**src/rtl/demux2_stream_pkg.sv**
```systemverilog
// rtl/demux2_stream_pkg.sv - shared defaults, select encodings and slot state type for demux2_stream
package demux2_stream_pkg;

   localparam int BUS_BITS_DEF = 64;
   localparam int CNT_BITS_DEF = 16;

   localparam logic SEL_OUT1 = 1'b0;
   localparam logic SEL_OUT2 = 1'b1;

   typedef enum logic {
      SLOT_EMPTY = 1'b0,
      SLOT_FULL  = 1'b1
   } slot_state_e;

endpackage

```
**src/rtl/demux2_stream_if.sv**
```systemverilog
// rtl/demux2_stream_if.sv - input stream plus both output streams of demux2_stream
interface demux2_stream_if
   import demux2_stream_pkg::*;
#(
   parameter int BUS_BITS = BUS_BITS_DEF
);

   logic [BUS_BITS-1:0] in_data;
   logic                in_valid;
   logic                in_ready;
   logic                sel;
   logic [BUS_BITS-1:0] out1_data;
   logic                out1_valid;
   logic                out1_ready;
   logic [BUS_BITS-1:0] out2_data;
   logic                out2_valid;
   logic                out2_ready;

   modport master (
      output in_data, in_valid, sel, out1_ready, out2_ready,
      input  in_ready, out1_data, out1_valid, out2_data, out2_valid
   );

   modport slave (
      input  in_data, in_valid, sel, out1_ready, out2_ready,
      output in_ready, out1_data, out1_valid, out2_data, out2_valid
   );

endinterface

```
**src/rtl/demux2_stream_slot.sv**
```systemverilog
// rtl/demux2_stream_slot.sv - one-entry EMPTY/FULL holding register for one demux output
module stream_slot
   import demux2_stream_pkg::*;
#(
   parameter int BUS_BITS = BUS_BITS_DEF
) (
   input  logic                clk,
   input  logic                reset,
   input  logic                load_i,
   input  logic [BUS_BITS-1:0] data_i,
   input  logic                ready_i,
   output logic                valid_o,
   output logic [BUS_BITS-1:0] data_o
);

   slot_state_e         state_q, state_d;
   logic [BUS_BITS-1:0] data_q, data_d;

   always_ff @(posedge clk) begin
      if (reset) begin
         state_q <= SLOT_EMPTY;
         data_q  <= '0;
      end else begin
         state_q <= state_d;
         data_q  <= data_d;
      end
   end

   // A load wins over a drain in the same cycle so back-to-back words keep valid high.
   always_comb begin
      state_d = state_q;
      data_d  = data_q;
      if (load_i) begin
         state_d = SLOT_FULL;
         data_d  = data_i;
      end else if (state_q == SLOT_FULL && ready_i) begin
         state_d = SLOT_EMPTY;
      end
   end

   assign valid_o = (state_q == SLOT_FULL);
   assign data_o  = data_q;

endmodule

```
**src/rtl/demux2_stream.sv**
```systemverilog
// rtl/demux2_stream.sv - registered 1-to-2 stream demux; DEMUX2_COUNT_EN adds per-output drain counters
module demux2_stream
   import demux2_stream_pkg::*;
#(
   parameter int BUS_BITS = BUS_BITS_DEF
`ifdef DEMUX2_COUNT_EN
   ,
   parameter int CNT_BITS = CNT_BITS_DEF
`endif
) (
   input  logic                 clk,
   input  logic                 reset,
   demux2_stream_if.slave       bus
`ifdef DEMUX2_COUNT_EN
   ,
   output logic [CNT_BITS-1:0]  out1_count,
   output logic [CNT_BITS-1:0]  out2_count
`endif
);

   logic slot1_open, slot2_open;
   logic accept, load1, load2;
   logic drain1, drain2;

   // Readiness looks only at the selected slot, so a stalled destination never blocks the other.
   assign slot1_open   = !bus.out1_valid || bus.out1_ready;
   assign slot2_open   = !bus.out2_valid || bus.out2_ready;
   assign bus.in_ready = !reset && ((bus.sel == SEL_OUT2) ? slot2_open : slot1_open);

   assign accept = bus.in_valid && bus.in_ready;
   assign load1  = accept && (bus.sel == SEL_OUT1);
   assign load2  = accept && (bus.sel == SEL_OUT2);
   assign drain1 = bus.out1_valid && bus.out1_ready;
   assign drain2 = bus.out2_valid && bus.out2_ready;

   stream_slot #(.BUS_BITS(BUS_BITS)) u_slot1 (
      .clk     (clk),
      .reset   (reset),
      .load_i  (load1),
      .data_i  (bus.in_data),
      .ready_i (bus.out1_ready),
      .valid_o (bus.out1_valid),
      .data_o  (bus.out1_data)
   );

   stream_slot #(.BUS_BITS(BUS_BITS)) u_slot2 (
      .clk     (clk),
      .reset   (reset),
      .load_i  (load2),
      .data_i  (bus.in_data),
      .ready_i (bus.out2_ready),
      .valid_o (bus.out2_valid),
      .data_o  (bus.out2_data)
   );

`ifdef DEMUX2_COUNT_EN
   logic [CNT_BITS-1:0] cnt1_q, cnt1_d;
   logic [CNT_BITS-1:0] cnt2_q, cnt2_d;

   always_comb begin
      cnt1_d = cnt1_q;
      cnt2_d = cnt2_q;
      if (drain1) cnt1_d = cnt1_q + 1'b1;
      if (drain2) cnt2_d = cnt2_q + 1'b1;
   end

   always_ff @(posedge clk) begin
      if (reset) begin
         cnt1_q <= '0;
         cnt2_q <= '0;
      end else begin
         cnt1_q <= cnt1_d;
         cnt2_q <= cnt2_d;
      end
   end

   assign out1_count = cnt1_q;
   assign out2_count = cnt2_q;
`else
   logic unused_drains;
   assign unused_drains = drain1 ^ drain2;
`endif

endmodule

```
**src/flat_wrapper.sv**
```systemverilog
// flat-port wrapper written by rule: the top's interface ports become plain ports
module demux2_stream_flat import demux2_stream_pkg::*;
#(
   parameter int BUS_BITS = BUS_BITS_DEF

)
  (clk, reset, bus_in_data, bus_in_valid, bus_sel, bus_out1_ready, bus_out2_ready, bus_in_ready, bus_out1_data, bus_out1_valid, bus_out2_data, bus_out2_valid);
  demux2_stream_if #(.BUS_BITS(BUS_BITS)) bus_i ();
  input  logic clk;
  input  logic reset;
  input wire logic [$bits(bus_i.in_data)-1:0] bus_in_data;
  input wire logic [$bits(bus_i.in_valid)-1:0] bus_in_valid;
  input wire logic [$bits(bus_i.sel)-1:0] bus_sel;
  input wire logic [$bits(bus_i.out1_ready)-1:0] bus_out1_ready;
  input wire logic [$bits(bus_i.out2_ready)-1:0] bus_out2_ready;
  output wire logic [$bits(bus_i.in_ready)-1:0] bus_in_ready;
  output wire logic [$bits(bus_i.out1_data)-1:0] bus_out1_data;
  output wire logic [$bits(bus_i.out1_valid)-1:0] bus_out1_valid;
  output wire logic [$bits(bus_i.out2_data)-1:0] bus_out2_data;
  output wire logic [$bits(bus_i.out2_valid)-1:0] bus_out2_valid;
  assign bus_i.in_data = bus_in_data;
  assign bus_i.in_valid = bus_in_valid;
  assign bus_i.sel = bus_sel;
  assign bus_i.out1_ready = bus_out1_ready;
  assign bus_i.out2_ready = bus_out2_ready;
  assign bus_in_ready = bus_i.in_ready;
  assign bus_out1_data = bus_i.out1_data;
  assign bus_out1_valid = bus_i.out1_valid;
  assign bus_out2_data = bus_i.out2_data;
  assign bus_out2_valid = bus_i.out2_valid;
  demux2_stream #(.BUS_BITS(BUS_BITS)) u_core (.clk(clk), .reset(reset), .bus(bus_i));
endmodule
```
**config.mk**
```make
export PLATFORM = ihp-sg13g2
export DESIGN_NAME = demux2_stream_flat
export DESIGN_NICKNAME = d
export VERILOG_FILES = /design/src/rtl/demux2_stream_pkg.sv /design/src/rtl/demux2_stream_if.sv /design/src/rtl/demux2_stream_slot.sv /design/src/rtl/demux2_stream.sv /design/src/flat_wrapper.sv
export SDC_FILE = /design/constraint.sdc
export NUM_CORES = 1
export LEC_CHECK = 0
export BUFFER_PORTS_ARGS = -buffer_cell sg13g2_buf_2
export CAP_MARGIN = 25
export CORE_MARGIN = 35
export CORE_UTILIZATION = 35
export CTS_CLUSTER_DIAMETER = 60
export DETAILED_ROUTE_END_ITERATION = 8
export GPL_ROUTABILITY_DRIVEN = 1
export HOLD_SLACK_MARGIN = 0.02
export PLACE_DENSITY = 0.7
export SLEW_MARGIN = 20
export SYNTH_ARGS = -nofsm -noshare
export SYNTH_HDL_FRONTEND = slang
export SYNTH_SLANG_ARGS = --single-unit
```
**constraint.sdc**
```tcl
create_clock -name clk -period 1.1 [get_ports clk]
set_input_delay 0 -clock clk [delete_from_list [all_inputs] [get_ports clk]]
set_output_delay 0 -clock clk [all_outputs]
set_load 0.01 [all_outputs]
```
==> key figures, run 1 <==
Run status
  • Violated checks: fanout limit
  • Status: finished, violations left

Min path
  • Hold WC Path Type: in -> reg

Setup path
  • CP endpoint kind: flop
  • Required time of the critical path: 1.35 ns
  • Cells along the critical path: nand2b_1 > nand3_1 > buf_2 > buf_2 > mux2_1
  • CP Max Fanout: 8
  • Slowest-stage cell, CP: dfrbpq_1
  • Crit path launch type: flop
  • Critical path type: reg -> reg
  • Worst Path Arrival: approximately 1.3 ns
  • CP max stage delay: around 0.19 ns
  • Most used cell, CP: buf_2

Floorplanning
  • Chip height: 245 µm
  • I/O Pins: 201
  • Tap cells: 0
  • Die X: 245 µm
  • Rows: 45
  • CORE AREA: between 20000 and 30000 µm²
  • Die ar.: ~60000 µm²
  • Initial core utilization: a little over a third

Power
  • Psw: 0.00224 W
  • Total Power: around 0.014 W
  • Pwr dens: approximately 900 nW/µm²
  • Leakage power: around 1000 nW
  • Clk pwr share: between 40 and 50%
  • Sequential power share: between 40% and 50%
  • Sw Ratio: 16.2%
  • Combinational group share of total power: ~7.5%
  • Worst IR Drop VDD: roughly 17 mV
  • Cell Int Power: around 0.012 W

Place
  • Routability cong.: between 0.5 and 0.6
  • Inst Count DP: 777
  • Port bufs: 200
  • Dpl hpwl: ~21 mm
  • Post-Place Cell Area: ~13000 µm²

Layout
  • Finished Layout Cells: between 800 and 900
  • Share of layout cells above drive strength 1: 29.6%
  • Diodes inserted: 0
  • Area grow syn2layout: 47.0%
  • Final nets: ~960
  • Post-layout util: 53.0%
  • Design Area, Final: between 15000 and 20000 µm²

Clock network
  • Num CTS Buffers: a little under 50
  • Max Buffers Root-to-Sink: 3
  • CTS root buf: buf_8
  • Worst skew pair latency: 0.38 ns
  • Clock Sinks: between 100 and 150
  • CTS tree: done
  • H-tree depth: 5
  • Post-CTS Setup Repair Bufs: 0
  • Worst-path clk slew: about 0.02 ns

STA
  • Final hold vios: 0
  • TNS Setup: 0 ns
  • Period utilization: 93.3%
  • Final min period: between 1 and 1.5 ns
  • Slew @ Worst Pin: about 0.18 ns
  • Max-fanout violation count: 1
  • FMAX: between 900 and 1000 MHz
  • Clock Skew: 0.00981 ns
  • Setup violators final: 0
  • Max Slew Vio Count: 0
  • Worst relative slew slack: ~93%
  • RSZ-0062 raised after global routing: false

Synth
  • Yosys top cell by area: dfrbpq_1
  • Most used DFF post-synth: dfrbpq_1
  • Number of synthesis warnings: 1
  • Yosys top cell area share: 59.6%
  • Top-count cell post-synth: dfrbpq_1
  • Mapped cell area: about 11000 µm²
  • Synth top cells by count: dfrbpq_1, mux2_1, nor2b_1
  • Ranking of synthesized cells by area: dfrbpq_1, mux2_1, nor2b_1
  • Unique cell type count in the Yosys netlist: 16
  • #FFs+latches synth: 130
  • Seq/Total Area, Yosys: roughly three fifths
  • Synthesized instance count: 428
  • Avg Cell Area, Syn: about 25 µm²

Detailed routing
  • Post-route DRC: 0
  • Routed WL: roughly 27 mm
  • Metal4 Wirelength: approximately 63 µm
  • Wire length on Metal2: approximately 15 mm
  • DR WL/cell: a little over 30 µm
  • Initial DRC Count: approximately 140
  • Vias/cell: around 4.7
  • Via Count: between 4k and 5k
  • Metal3 wire len: 12.4 mm
  • Post-route ant nets: 0
  • Pre-antenna DRT Iters: 4

GRT
  • First-pass GRT wire length: approximately 38 mm
  • GR Overflow Total: 0
  • GRT Total Usage: ~6.0%
  • Initial antenna violation count: 0
  • Largest net degree at the start of global routing: 17
  • Vias in the first global route: around 4.7k

Flow run
  • Max Cap Viol: 0
## registers in the layout, summed over array words and instances (netlist names)
signal,count
u_core.u_slot1.data_o,64
u_core.u_slot2.valid_o,1
u_core.u_slot1.valid_o,1
u_core.u_slot2.data_o,64
## kinds of logic after synthesis
family / count (synthesis) / synth area share, %
AOI/OAI and AO/OA: 3 / 0.255
buffers and inverters: 31 / 6.82
DFF: 130 / 59.6
muxes: 128 / 21.7
other: 1 / 0.0679
and+or+nand+nor: 135 / 11.5
## cell usage in the layout (no fill, tap or decap)
| cell | instances |
|---|---|
| a21oi_1 | 2 |
| nor2_1 | 1 |
| buf_16 | 16 |
| dfrbpq_1 | 130 |
| inv_1 | 2 |
| mux2_1 | 128 |
| tiehi | 130 |
| buf_4 | 3 |
| nor2b_1 | 128 |
| o21ai_1 | 1 |
| buf_8 | 33 |
| dlygate4sd3_1 | 66 |
| buf_2 | 212 |
| nand3b_1 | 2 |
| nor2b_2 | 1 |
| nand2b_1 | 2 |
| buf_1 | 36 |
| nand3_1 | 1 |
## metal layers
metal	vias to the layer above	GRT usage (%)	share of wire [%]
Metal5	-	0	0
Metal4	0	0	0.23
Metal3	15	9.73	45
Metal2	1860	14.8	54
Metal1	2334	-	-
## power by group through the flow
stage	clock network, W	registers (W)	logic, W
CTS	0.00611	0.00680	0.00104
detailed placement	0	0.00685	0.000888
floorplan	0	0.00688	0.000486
finish	0.00604	0.00680	0.00104
global placement	0	0.00684	0.000884
global route	0.00637	0.00682	0.00112
## critical path: cells and delay by family, from the launching register on
kind	cells	cell delay, ns
muxes	1	0.19
buffers and inverters	2	0.36
and+or+nand+nor	2	0.16
DFF	1	0.19
## area by class of cell
cell class / instances / area (µm²)
Clock inverter: 2 / 10.9
Multi-Input combinational cell: 266 / 3580
Clock buffer: 49 / 1500
Timing Repair Buffer: 317 / 3310
Tie cell: 130 / 943
Fill cell: 1599 / 13900
Sequential cell: 130 / 6370
## worst paths after layout
check / from / endpoint / slack (ns) / depth (start not counted)
worst max-delay path: u_core.u_slot2.valid_o / u_core.u_slot2.data_o[44] / 0.07 / 5
worst min register to register: u_core.u_slot2.valid_o / u_core.u_slot2.valid_o / 0.34 / 2
worst min-delay path: bus_sel / u_core.u_slot2.valid_o / 0.07 / 4
worst max register to register: u_core.u_slot2.valid_o / u_core.u_slot2.data_o[44] / 0.07 / 5
## through the flow
step,hold WS (ns),worst slack (ns)
detailed placement,0.203,0.0536
finish,0.0679,0.0740
global route,0.0645,0.00593
CTS,0.0473,0.0394
floorplan,0.122,0.241
global placement,0.202,0.0729
## what timing repair did
action	4_1_cts	5_1_grt
endpoints found under the setup margin	0	16
gates resized for setup	0	2
endpoints found under the hold margin	130	0
hold buffers	66	0
No activity file was read; power rests on OpenSTA's default activity.
==> inputs of run 2 (changes only) <==
--- a/config.mk
+++ b/config.mk
@@ -13,8 +13,9 @@
 export DETAILED_ROUTE_END_ITERATION = 8
 export GPL_ROUTABILITY_DRIVEN = 1
 export HOLD_SLACK_MARGIN = 0.02
-export PLACE_DENSITY = 0.7
+export PLACE_DENSITY = 0.69
 export SLEW_MARGIN = 20
 export SYNTH_ARGS = -nofsm -noshare
 export SYNTH_HDL_FRONTEND = slang
+export SYNTH_HIERARCHICAL = 1
 export SYNTH_SLANG_ARGS = --single-unit
==> constraint.sdc (replaced) <==
create_clock -name clk -period 1.1 [get_ports clk]
set_input_delay 0 -clock clk [delete_from_list [all_inputs] [get_ports clk]]
set_output_delay 0 -clock clk [all_outputs]
set_load 0.05 [all_outputs]
==> run 2 against run 1 <==
Compared with the run above: the run ends with fanout limit, setup timing unresolved; sequential cell count stayed put; total power increased by 0.75%; synthesized area grew 5.6%; final cell count up 19%; non-clock buffer count is 34 higher; sequential power decreased by 2%; register-to-register slack lost 0.08 ns; die area rose by 4.0%; maximum frequency shrank 7.3%; cell area up 12%; critical path depth up 2; critical endpoint is now u_core/u_slot2/data_o[31]; largest power group unchanged.
==> key figures, run 2 <==
Run status
  • Status: finished, violations left
  • Violated checks: fanout limit, setup timing

Setup path
  • CP Max Fanout: 8 (unchanged)
  • Crit path launch type: flop
  • Critical path type: reg -> reg
  • CP endpoint kind: flop
  • Worst Path Arrival: 1.34 ns (+0.06 ns)
  • Required time of the critical path: 1.33 ns (-0.02 ns)

Layout
  • Most common cell after layout, fill and taps aside: buf_2
  • Finished Layout Cells: 1061 (+19%)
  • Diodes inserted: 0 (unchanged)
  • Area grow syn2layout: 56.0%
  • Final nets: 1130 (+17%)
  • Share of layout cells above drive strength 1: 42.6% (+13 points)
  • Fillers: 1621 (+1.4%)
  • Most frequent cells in the layout: buf_2, nand2b_1, tiehi

Place
  • Dpl hpwl: 22.9 mm (+7.4%)
  • Inst Count DP: 935 (+20%)
  • Port bufs: 200 (unchanged)
  • Dpl ws: 0.00431 ns (-0.0493 ns)
  • Routability cong.: 0.587 (+1.4%)

GRT
  • Initial antenna violation count: 0 (unchanged)
  • GRT Total Usage: 6.06% (+0.046 points)
  • GR Overflow Total: 0 (unchanged)
  • Vias in the first global route: 5586 (+18%)
  • First-pass GRT wire length: 41.7 mm (+8.5%)
  • Largest net degree at the start of global routing: 17 (unchanged)

Floorplanning
  • Die ar.: 62300 µm² (+4.0%)
  • Die X: 250 µm (+2.0%)
  • Initial core utilization: 36.2% (+0.097 points)
  • Tap cells: 0 (unchanged)
  • Chip height: 250 µm (+2.0%)
  • CORE AREA: 31200 µm² (+5.3%)
  • Rows: 46 (+2.2%)
  • I/O Pins: 201 (unchanged)

Min path
  • Hold WC Path Type: in -> reg

Synth
  • Most used DFF post-synth: dfrbpq_1
  • Mapped cell area: 11300 µm² (+5.6%)
  • Avg Cell Area, Syn: 19.7 µm² (-21%)
  • Ranking of synthesized cells by area: dfrbpq_1, a21oi_2, nand2b_1
  • Yosys top cell by area: dfrbpq_1
  • Yosys top cell area share: 56.4% (-3.2 points)
  • Synthesized instance count: 572 (+34%)
  • #FFs+latches synth: 130 (unchanged)
  • Synth top cells by count: dfrbpq_1, nand2b_1, nand2_1
  • Unique cell type count in the Yosys netlist: 17 (+1)
  • Seq/Total Area, Yosys: 56.4% (-3.2 points)
  • Number of synthesis warnings: 6 (+5)

STA
  • Clock Skew: 0.00628 ns (-0.00353 ns)
  • Setup violators final: 3 (+3)
  • Worst relative slew slack: 89.5% (-3.2 points)
  • RSZ-0062 raised after global routing: true
  • FMAX: 903 MHz (-7.3%)
  • TNS Setup: -0.0137 ns (-0.0137 ns)
  • Final hold vios: 0 (unchanged)
  • Setup ws final: -0.00689 ns (-0.0809 ns)
  • Slew @ Worst Pin: 0.263 ns (+0.0803 ns)
  • Period utilization: 101% (+7.4 points)
  • Max Slew Vio Count: 0 (unchanged)
  • Final min period: 1.11 ns (+0.0809 ns)
  • Max-fanout violation count: 1 (unchanged)

Clock network
  • Worst-path clk slew: 0.03 ns (about the same)
  • Worst skew pair latency: 0.37 ns (about the same)
  • CTS root buf: buf_8
  • Clock Sinks: 130 (unchanged)
  • Num CTS Buffers: 49 (unchanged)
  • CTS tree: done
  • H-tree depth: 5 (unchanged)
  • Max Buffers Root-to-Sink: 3 (unchanged)

Power
  • Pwr dens: 794 nW/µm² (-10%)
  • Worst IR Drop VDD: 16.6 mV (-0.28%)
  • Total Power: 0.0140 W (+0.75%)
  • Leakage power: 1020 nW (+2.1%)

Detailed routing
  • Post-route DRC: 0 (unchanged)
  • Initial DRC Count: 212 (+48%)
  • Vias/cell: 4.87 (+3.5%)
  • Post-route ant nets: 0 (unchanged)
  • Via Count: 5169 (+23%)
  • DR WL/cell: 28.2 µm (-7.5%)
  • Routed WL: 29.9 mm (+9.7%)
  • Pre-antenna DRT Iters: 4 (unchanged)

Flow run
  • Max Cap Viol: 0 (unchanged)
run 2: changes by cell type after synthesis, sizes merged, moves of 4 or more:
cell and change:
mux2 -127, buf +11, nand2b +128, nand2 +128, inv +4, a21oi +128
nor2b -127
run 2: cell type report:
class                   instances  area, µm²  area share [%]
tie cells                     130        943            5.36
inverters                       4       23.6           0.134
multi-input cells             394       4080            23.2
clock inverters                 2       10.9          0.0618
repair buffers                351       4660            26.5
flip-flops and latches        130       6370            36.2
clock buffers                  50       1510            8.58
run 2: final timing paths:
kind                                               start  slack [ns]                   endpoint  depth (start not counted)
worst max register to register    u_core/u_slot2/valid_o      -0.007  u_core/u_slot2/data_o[31]                          7
worst min register to register  u_core/u_slot1/data_o[3]        0.30   u_core/u_slot1/data_o[3]                          2
worst min-delay path                               reset        0.04  u_core/u_slot2/data_o[25]                          3
worst max-delay path              u_core/u_slot2/valid_o      -0.007  u_core/u_slot2/data_o[31]                          7
run 2: per-stage QoR:
step	hold slack (ns)	area (µm²)	utilization [%]
after global routing	0.0650	17600	56.4
final	0.0353	17600	56.4
after detailed placement	0.186	13900	44.6
after CTS	0.0377	16600	53.1
after global placement	0.183	13900	44.6
after floorplan	0.0695	12200	-
run 2: cells by family after synthesis:
| family | share of synthesized area (%) |
|---|---|
| mux | 0.161 |
| buf+inv | 9.31 |
| flops | 56.4 |
| other cells | 0.129 |
| simple gates | 19.2 |
| compound gates | 14.8 |
run 2: power breakdown:
part | internal (W) | switching, W
Combinational | 0.000588 | 0.000688
Clock | 0.00432 | 0.00174
Sequential | 0.00660 | 0.0000496
run 2: critical path, cell delays in order (launching register included):
cell,delay [ns]
dfrbpq_2,0.18
nor2b_2,0.09
nor4_2,0.24
buf_8,0.15
buf_16,0.08
buf_8,0.07
nand2b_1,0.08
a21oi_2,0.07
run 2: per-layer routing:
metal	track usage (%)	routed length [µm]
Metal2	13.3	14900
Metal3	11.1	14700
Metal4	0	263
Metal5	0	0
run 2: repair_timing:
item | 4_1_cts | 5_1_grt
hold buffers | 67 | 0
pin swaps | 0 | 10
cloned | 0 | 0
resized for setup | 5 | 122
endpoints found under the hold margin | 130 | 0
endpoints found under the setup margin | 10 | 92
setup buffers | 0 | 7
==> inputs of run 3 (changes only) <==
--- a/config.mk
+++ b/config.mk
@@ -7,13 +7,13 @@
 export LEC_CHECK = 0
 export BUFFER_PORTS_ARGS = -buffer_cell sg13g2_buf_2
 export CAP_MARGIN = 25
-export CORE_MARGIN = 35
+export CORE_MARGIN = 20
 export CORE_UTILIZATION = 35
 export CTS_CLUSTER_DIAMETER = 60
 export DETAILED_ROUTE_END_ITERATION = 8
 export GPL_ROUTABILITY_DRIVEN = 1
 export HOLD_SLACK_MARGIN = 0.02
-export PLACE_DENSITY = 0.69
+export PLACE_DENSITY_LB_ADDON = 0.05
 export SLEW_MARGIN = 20
 export SYNTH_ARGS = -nofsm -noshare
 export SYNTH_HDL_FRONTEND = slang
==> run 3 against run 2 <==
Compared with the run above: clock skew is essentially flat; maximum frequency grew 7.2%; highest routed layer is now Metal5; the run ends with fanout limit unresolved; cell area shrank 6.2%; sequential cell count is the same.
==> key figures, run 3 (same netlist as run 2, synthesis figures left out) <==
Run status
  • Status: finished, violations left
  • Violated checks: fanout limit

Layout
  • Area grow syn2layout: 46.4%
  • Share of layout cells above drive strength 1: 36.7% (-5.9 points)
  • Most frequent cells in the layout: buf_2, nand2b_1, tiehi
  • Most common cell after layout, fill and taps aside: buf_2
  • Post-layout util: 53.1% (-3.3 points)
  • Diodes inserted: 0 (unchanged)
  • Fillers: 1795 (+11%)
  • Finished Layout Cells: 1061 (unchanged)
  • Final nets: 1131 (+0.088%)

STA
  • RSZ-0062 raised after global routing: true
  • FMAX: 968 MHz (+7.2%)
  • Worst relative slew slack: 90.1% (+0.55 points)
  • Max Slew Vio Count: 0 (unchanged)
  • Setup ws final: 0.0673 ns (+0.0742 ns)
  • TNS Setup: 0 ns (+0.0137 ns)
  • Final min period: 1.03 ns (-0.0742 ns)
  • Setup violators final: 0 (-3)
  • Period utilization: 93.9% (-6.7 points)
  • Clock Skew: 0.00649 ns (+0.000209 ns)
  • Fin Hold WS: 0.0477 ns (+0.0124 ns)
  • Final hold vios: 0 (unchanged)
  • Max-fanout violation count: 1 (unchanged)
  • Slew @ Worst Pin: 0.249 ns (-0.0138 ns)

Place
  • Routability cong.: 0.572 (-2.6%)
  • Port bufs: 200 (unchanged)
  • Dpl hpwl: 20.3 mm (-11%)
  • Dpl ws: -0.0501 ns (-0.0544 ns)
  • Inst Count DP: 940 (+0.53%)

Clock network
  • Max Buffers Root-to-Sink: 3 (unchanged)
  • Clock Sinks: 130 (unchanged)
  • CTS root buf: buf_8
  • Worst skew pair latency: 0.37 ns (about the same)
  • Num CTS Buffers: 49 (unchanged)
  • CTS tree: done
  • Worst-path clk slew: 0.02 ns (about the same)
  • H-tree depth: 5 (unchanged)

Setup path
  • Crit path launch type: flop
  • CP Max Fanout: 8 (unchanged)
  • Worst Path Arrival: 1.28 ns (-0.06 ns)
  • CP endpoint kind: flop
  • Critical path type: reg -> reg
  • Required time of the critical path: 1.34 ns (about the same)

Flow run
  • Max Cap Viol: 0 (unchanged)

Floorplanning
  • Die X: 220 µm (-12%)
  • Tap cells: 0 (unchanged)
  • Chip height: 220 µm (-12%)
  • Initial core utilization: 36.3% (+0.097 points)
  • Rows: 46 (unchanged)
  • I/O Pins: 201 (unchanged)
  • Die ar.: 48200 µm² (-23%)
  • CORE AREA: 31100 µm² (-0.27%)

Detailed routing
  • Pre-antenna DRT Iters: 4 (unchanged)
  • Post-route ant nets: 0 (unchanged)
  • Initial DRC Count: 124 (-42%)
  • Vias/cell: 4.76 (-2.3%)
  • Via Count: 5052 (-2.3%)
  • Post-route DRC: 0 (unchanged)
  • Routed WL: 25.5 mm (-14%)
  • DR WL/cell: 24.1 µm (-14%)

GRT
  • First-pass GRT wire length: 38.5 mm (-7.7%)
  • Vias in the first global route: 5538 (-0.86%)
  • GRT Total Usage: 7.03% (+0.98 points)
  • Initial antenna violation count: 0 (unchanged)
  • Largest net degree at the start of global routing: 17 (unchanged)
  • GR Overflow Total: 0 (unchanged)

Power
  • Worst IR Drop VDD: 10.4 mV (-37%)
  • Leakage power: 1030 nW (+0.57%)
  • Pwr dens: 834 nW/µm² (+5.0%)

Min path
  • Hold WC Path Type: in -> reg
[run 3: final cells by class]
class                           instances  area, µm²  share of cell area (%)
Sequential cell                       130       6370                    38.6
Multi-Input combinational cell        394       3880                    23.5
Timing Repair Buffer                  352       3780                    22.9
Clock buffer                           49       1500                    9.10
Tie cell                              130        943                    5.71
Inverter                                4       23.6                   0.143
Clock inverter                          2       10.9                  0.0659
[run 3: path summary, 6_finish.rpt]
check | to | start | slack (ns) | depth (start not counted)
min reg2reg | u_core/u_slot2/data_o[11] | u_core/u_slot2/data_o[11] | 0.30 | 2
max | u_core/u_slot2/data_o[6] | u_core/u_slot2/valid_o | 0.07 | 8
max reg2reg | u_core/u_slot2/data_o[6] | u_core/u_slot2/valid_o | 0.07 | 8
min | u_core/u_slot2/data_o[0] | reset | 0.05 | 4
[run 3: metrics by stage]
step	power (W)	instance area, µm²
after global placement	0.00763	13800
after detailed placement	0.00765	13800
after CTS	0.0139	16500
after floorplan	0.00737	12200
after global routing	0.0142	16500
final	0.0138	16500
[run 3: power by group]
group          internal, W  switching, W
clock network      0.00431       0.00172
logic             0.000473      0.000625
registers          0.00660     0.0000533
total               0.0114       0.00240
[run 3: routing by layer]
metal / global-route usage [%] / wire length (µm)
Metal5: 0 / 4
Metal4: 0 / 80
Metal2: 17.7 / 14200
Metal3: 11.2 / 11200
[run 3: critical path: stages (launching register included)]
cell and delay, ns:
dfrbpq_2 0.18, nor2b_2 0.09, nor4_2 0.12, buf_8 0.13
buf_8 0.08, buf_8 0.07, buf_2 0.10, nand2b_1 0.09
a21oi_1 0.06
[run 3: timing repair]
action                     CTS  global route
hold endpoints to repair   130             0
setup endpoints to repair   12            60
resized for setup            4            13
setup buffers                0             3
pin swaps                    0             2
hold buffers                68             0
gates cloned                 0             0
